[src/rtl/hazard_ctrl.sv]
// Pipeline hazard controller: load-use and branch-redirect detection, a multi-cycle
// stall sequencer for long-latency execute ops, and the delayed flags and held word for IF/ID.
module hazard_ctrl #(
  parameter int MD_LAT = 4
) (
  input  logic        clk,
  input  logic        reset_n,
  input  logic [31:0] instr,
  input  logic [4:0]  Rs1D,
  input  logic [4:0]  Rs2D,
  input  logic [4:0]  RdE,
  input  logic        LoadE,
  input  logic        PCSrcE,
  input  logic        MdStartE,
  output logic        StallF,
  output logic        StallD,
  output logic        StallE,
  output logic        FlushD,
  output logic        FlushE,
  output logic        stall_1d,
  output logic        flush_1d,
  output logic [31:0] inst_tmp_1d,
  output logic        md_busy
);

  typedef enum logic {IDLE, BUSY} mdState_t;

  localparam logic [3:0] MdLoad = 4'(MD_LAT - 1);

  mdState_t   state;
  logic [3:0] md_cnt;
  logic       lwStall;
  logic       mdStall;

  // A load writing x0 never creates a dependency.
  assign lwStall = LoadE & (RdE != 5'd0) & ((RdE == Rs1D) | (RdE == Rs2D));
  assign md_busy = (state == BUSY);
  assign mdStall = md_busy;

  assign StallF = lwStall | mdStall;
  assign StallD = lwStall | mdStall;
  assign StallE = mdStall;

  // While the long op is frozen in E its PCSrcE/LoadE are stale, so every flush is masked.
  assign FlushD = PCSrcE & ~mdStall;
  assign FlushE = (lwStall & ~mdStall) | (PCSrcE & ~mdStall);

  always_ff @(posedge clk or negedge reset_n) begin
    if (!reset_n) begin
      state  <= IDLE;
      md_cnt <= 4'd0;
    end else begin
      case (state)
        IDLE: begin
          if (MdStartE) begin
            state  <= BUSY;
            md_cnt <= MdLoad;
          end
        end
        BUSY: begin
          md_cnt <= md_cnt - 4'd1;
          if (md_cnt == 4'd1) begin
            state <= IDLE;
          end
        end
        default: begin
          state  <= IDLE;
          md_cnt <= 4'd0;
        end
      endcase
    end
  end

  // Capture only on the first stall cycle; later the memory returns the F-stage word.
  always_ff @(posedge clk or negedge reset_n) begin
    if (!reset_n) begin
      stall_1d    <= 1'b0;
      flush_1d    <= 1'b0;
      inst_tmp_1d <= 32'h0000_0000;
    end else begin
      stall_1d <= StallD;
      flush_1d <= FlushD;
      if (StallD && !stall_1d) begin
        inst_tmp_1d <= instr;
      end
    end
  end

endmodule

[config.mk]
export PLATFORM = ihp-sg13g2
export DESIGN_NAME = hazard_ctrl
export DESIGN_NICKNAME = d
export VERILOG_FILES = /design/src/rtl/hazard_ctrl.sv
export SDC_FILE = /design/constraint.sdc
export NUM_CORES = 1
export LEC_CHECK = 0
export BUFFER_PORTS_ARGS = -buffer_cell sg13g2_buf_1
export CORE_UTILIZATION = 30
export CTS_CLUSTER_SIZE = 6
export DETAILED_ROUTE_END_ITERATION = 12
export PLACE_DENSITY = 0.49
export RECOVER_POWER = 50
export SYNTH_ARGS = -nofsm -noshare
export SYNTH_HDL_FRONTEND = slang
export SYNTH_SLANG_ARGS = --single-unit
[constraint.sdc]
create_clock -name clk -period 1.2 [get_ports clk]
set_input_delay 0 -clock clk [delete_from_list [all_inputs] [get_ports clk]]
set_output_delay 0 -clock clk [all_outputs]
set_load 0.02 [all_outputs]
# Word-level counts from Yosys, hierarchy flattened
# Index checks and enable logic that the tools add are counted.
totals:
  register_bits: 39
  in_bits: 52
  output_inout_bits: 40
  elab_cells: 26
op_classes:
  n_addsub: 1
  eq_ne: 4
  muxes: 5
  n_bitwise: 8
  reduce_logical: 3
ops:
  columns: ["cell", "count"]
  rows:
  - ["$eq 5x5->1", 2]
  - ["$pmux 4 s2", 1]
  - ["$reduce_bool 5->1", 1]
  - ["$and 1x1->1", 4]
  - ["$eq 4x1->1 const B", 1]
  - ["$mux 4", 1]
  - ["$sub 4x1->4 const B", 1]
  - ["$or 1x1->1", 3]
  - ["$mux 1", 2]
  - ["$ne 2x2->1 const B", 1]
  - ["$pmux 1 s2", 1]
  - ["$logic_and 1x1->1", 1]
  - ["$logic_not 1->1", 1]
  - ["$not 1->1", 1]

# Logic depth before layout (Yosys ltp)
logic_depth:
  ltp_word: 5
  mapped_depth: 8
  ltp_nobuf: 5

# Worst setup path before layout
# No wires, ideal clock.
synth_path:
  path_type: "reg-to-reg"
  start: "reg state, in the netlist StallE"
  end: "reg inst_tmp_1d[0]"
  setup_ns: 0.121
  t_arrival_ns: 0.892
  required_ns: 1.079
  setup_slack_ns: 0.187
  stages_incl_launch_ff: 6
  path_buffers: 2
  synth_period_minus_slack_ns: 1.013
  path_cell_list: "dfrbpq_1 -> buf_4 -> nor2b_2 -> dlygate4sd1_1 -> a22oi_1 -> nand3_1"
synth_via:
  elab_chain_cells: 2
synth_rtl:
  columns: ["element", "line_no", "rtl"]
  rows:
  - ["from (decl)", "30", "mdState_t state;"]
  - ["from (signal assigned)", "50", "state <= IDLE;"]
  - ["from (signal assigned)", "56", "state <= BUSY;"]
  - ["from (signal assigned)", "63", "state <= IDLE;"]
  - ["$or 1x1->1", "41", "assign StallD = lwStall | mdStall;"]
  - ["$logic_and 1x1->1", "83", "if (StallD && !stall_1d) begin"]
  - ["to (signal assigned)", "84", "inst_tmp_1d <= instr;"]
  - ["to (decl)", "22", "output logic [31:0] inst_tmp_1d,"]
# Every way passes these cells.
# A chain may end at the register's enable or synchronous reset.

# Final worst setup path
layout_path:
  start: "reg state, in the netlist StallE"
  end: "reg inst_tmp_1d[3]"
# The elaborated chain is that of the path after synthesis.

==> metrics.md <==
| Metric | Value |
|---|---|
| Status | finished clean |
| Number of cell rows | 34 |
| Final standard cell utilization of the core | 37.3% |
| Series of cell instances along the critical path | nor2b_2, buf_1, a22oi_1, nand3_1 |
| Share of the yosys chip area belonging to registers | 37.4% |
| Horizontal die dimension | approximately 170 um |
| Data arrival time of the critical path | 1120 ps |
| Max Freq | 990 MHz |
| Wire length of the first global-routing pass | 18600 um |
| Leading cell type in the layout, fill and taps excluded | sg13g2_buf_1 |
| Post-route fraction of the period consumed by the critical path | a little over four fifths |
| Kind of critical path | flop to flop |
| Number of design-rule violations left by the first detailed-router iteration | 96 |
| Unrepaired setup endpoints after global routing | no |
| Clock-pin slew on the worst setup and hold paths | 50 ps |
| Mean post-synth cell area | 16.9 um^2 |
| Crit path largest cell delay | 260 ps |
| Initial core utilization | 30.6% |
| Share of final-layout standard cells stronger than drive strength 1 | 7.49% |
| Pin count of the biggest net entering global routing | 9 |
| Clock group share of total power | 9.7% |
| CTS tree | built |
| Net Count, Synth | 354 |
| Routed Antenna Nets | 0 |
| Final Hold Vio Count | 0 |
| Final min period | 1010 ps |
| Final RePlAce weighted congestion | 0.541 |
| Count of nets after finishing | 507 |
| Top-level I/O count | 92 |
| Cell with the biggest individual delay on the critical path | sg13g2_dfrbpq_1 |
| Tot GR Track Use | 6.00% |
| Max cap viols | 0 |
| Sum of buffers and inverters on the critical path | 1 |
| Relative contribution of sequential cells to total power | 48.3% |
| Total setup buffers inserted after CTS | 0 |
| Depth of the worst register-to-register path | 4 |
| CTS Root Cell | sg13g2_buf_4 |
| Clock Skews | 5.28 ps |
| Synth-to-layout area growth | 22.1% |
| Total of buffers placed on input and output ports | 91 |
| DRC errors left | 0 |
| Number of warnings issued by yosys | 1 |
| WL per Instance | 26.7 um |
| Crit path max-delay family | simple AND/OR/NAND/NOR gates |
| Post-Syn Area | 5110 um^2 |
| P_sw | 1960 uW |
| Vias after detailed routing | 2570 |
| Most frequent cells in the layout | sg13g2_buf_1 (133), sg13g2_dfrbpq_1 (39), sg13g2_nand2b_1 (34), sg13g2_a22oi_1 (34) |
| Relative slew slack | 89.4% |
| Number of logic stages on the critical path including buffering | 4 |
| Final wirelength | between 10000 and 15000 um |
| Tap Count | 0 |
| N_diodes | 0 |
| Hold crit path type | input port to asynchronous set/reset pin |
| Aggregate global routing overflow | 0 |
| Layout fillers | between 1000 and 1500 |
| Sort of element at the start of the critical path | flop |
| Number of library cell types mapped by synthesis | 26 |
| Insertion delay of the later-clocked pin in the worst-skew pair | around 230 ps |
| Switching power as a share of total power | 32.1% |
| Worst-path fanout max | 7 |
| Internal portion of total power | roughly 4100 uW |
| Sink count of the clock tree | 39 |
| Number of instances in the synthesized netlist | 302 |
| Kind of end point of the critical path | flop |
| Required time at the endpoint of the critical path | ~1300 ps |
| Standard cell core area | 16700 um^2 |
| Antenna violations before repair | 0 |
| H-tree depth reported by CTS | 3 |
| Slew Viols, Final | 0 |
| Setup violation total in the final timing report | 0 |
| Portion of total power attributed to combinational logic | 42.0% |
| Worst-case clock buffer depth | 2 |
| Slew at the pin closest to its max-slew limit | ~270 ps |
| Vias in the first global route | 2736 |
| Post-Route Setup TNS | 0 ps |
| Cts bufs inserted | 9 |
| Number of max-fanout violations in the final report | 0 |
| Worst supply voltage drop on vdd | 15.9 mV |
| Die H | 166 um |
| Leakage dissipation | 0.682 uW |
| Dpl hpwl | 9380 um |
| Average via count per standard cell | around 5.7 |
| Area enclosed by the die boundary | ~27000 um^2 |
| Number of iterations in the first detailed-routing pass | 4 |
| Register bit total from synthesis | 39 |
| Total power divided by cell area | roughly 1000 nW/um^2 |
-- final cells by class --
class | count | area, um^2 | share of cell area (%)
clock buffers | 9 | 131 | 2.09
clock inverters | 1 | 5.44 | 0.0872
inverters | 4 | 21.8 | 0.349
multi-input cells | 231 | 2660 | 42.6
flip-flops and latches | 39 | 1910 | 30.6
repair buffers | 170 | 1520 | 24.3
-- power by group through the flow --
stage / Combinational, uW / Sequential, uW / Clock (uW)
after floorplan: 1660 / 3200 / 0
after global placement: 2480 / 2970 / 0
after detailed placement: 2540 / 2980 / 0
after CTS: 2600 / 2960 / 625
after global routing: 2810 / 3020 / 678
final: 2560 / 2950 / 594
-- cells by family after synthesis --
logic type             after synthesis  share of synthesized area (%)
XOR/XNOR                            12                           3.41
multiplexers                        32                           11.5
buffers and inverters               32                           10.7
AO/OA/AOI/OAI                       40                           8.28
AND/OR/NAND/NOR                    147                           28.8
flip-flops                          39                           37.4
-- metal layers --
layer	routed length, um	track usage, %	vias to the layer above
Metal5	0	0	-
Metal4	71	0	0
Metal3	5140	9.21	14
Metal2	6890	15.5	1156
Metal1	-	-	1400
-- flip-flops by register name, summed over array words and instances, names as in the netlist --
signal	flops
inst_tmp_1d	32
md_cnt	4
StallE	1
flush_1d	1
stall_1d	1
-- final timing paths --
path | start | endpoint | slack, ps
worst min-delay path | reset_n | inst_tmp_1d[15]$_DFFE_PN0P_ | 9
worst max-delay path | StallE$_DFF_PN0_ | inst_tmp_1d[3]$_DFFE_PN0P_ | 190
min in group clk | instr[26] | inst_tmp_1d[26]$_DFFE_PN0P_ | 10
max in group asynchronous | reset_n | inst_tmp_1d[29]$_DFFE_PN0P_ | 600
worst min register to register | md_cnt[2]$_DFFE_PN0P_ | md_cnt[2]$_DFFE_PN0P_ | 320
worst max register to register | StallE$_DFF_PN0_ | inst_tmp_1d[3]$_DFFE_PN0P_ | 190
-- repair_timing --
item | in CTS | in global routing
endpoints found under the hold margin | 26 | 2
hold buffers | 25 | 2
resized for setup | 0 | 0
-- synthesized netlist by cell type, drive strengths merged --
cell type    instances  area share [%]
nor2b                2            0.43
or2                 32             6.0
nand3b              32             8.0
mux2                32              11
nor2                 6            0.85
buf                 27              10
a21oi                4            0.71
a22oi               34             7.2
xor2                12             3.4
o21ai                2            0.35
dlygate4sd1          1            0.28
nand2b              34             6.0
nor3                 5            0.89
nand3               32             5.7
nand2                2            0.28
nor4                 2            0.64
inv                  4            0.43
dfrbpq              39              37
-- through the flow --
stage	std cells	area, um^2	hold WS [ps]	worst slack [ps]	power (uW)
3_3_place_gp	417	5680	160	134	5450
3_5_place_dp	417	5680	174	72.0	5520
2_1_floorplan	302	5110	97.0	187	4860
4_1_cts	452	6230	0.881	174	6180
6_report	454	6240	9.10	190	6100
5_1_grt	454	6240	-16.1	89.6	6510
Power figures use the tool's default switching activity.
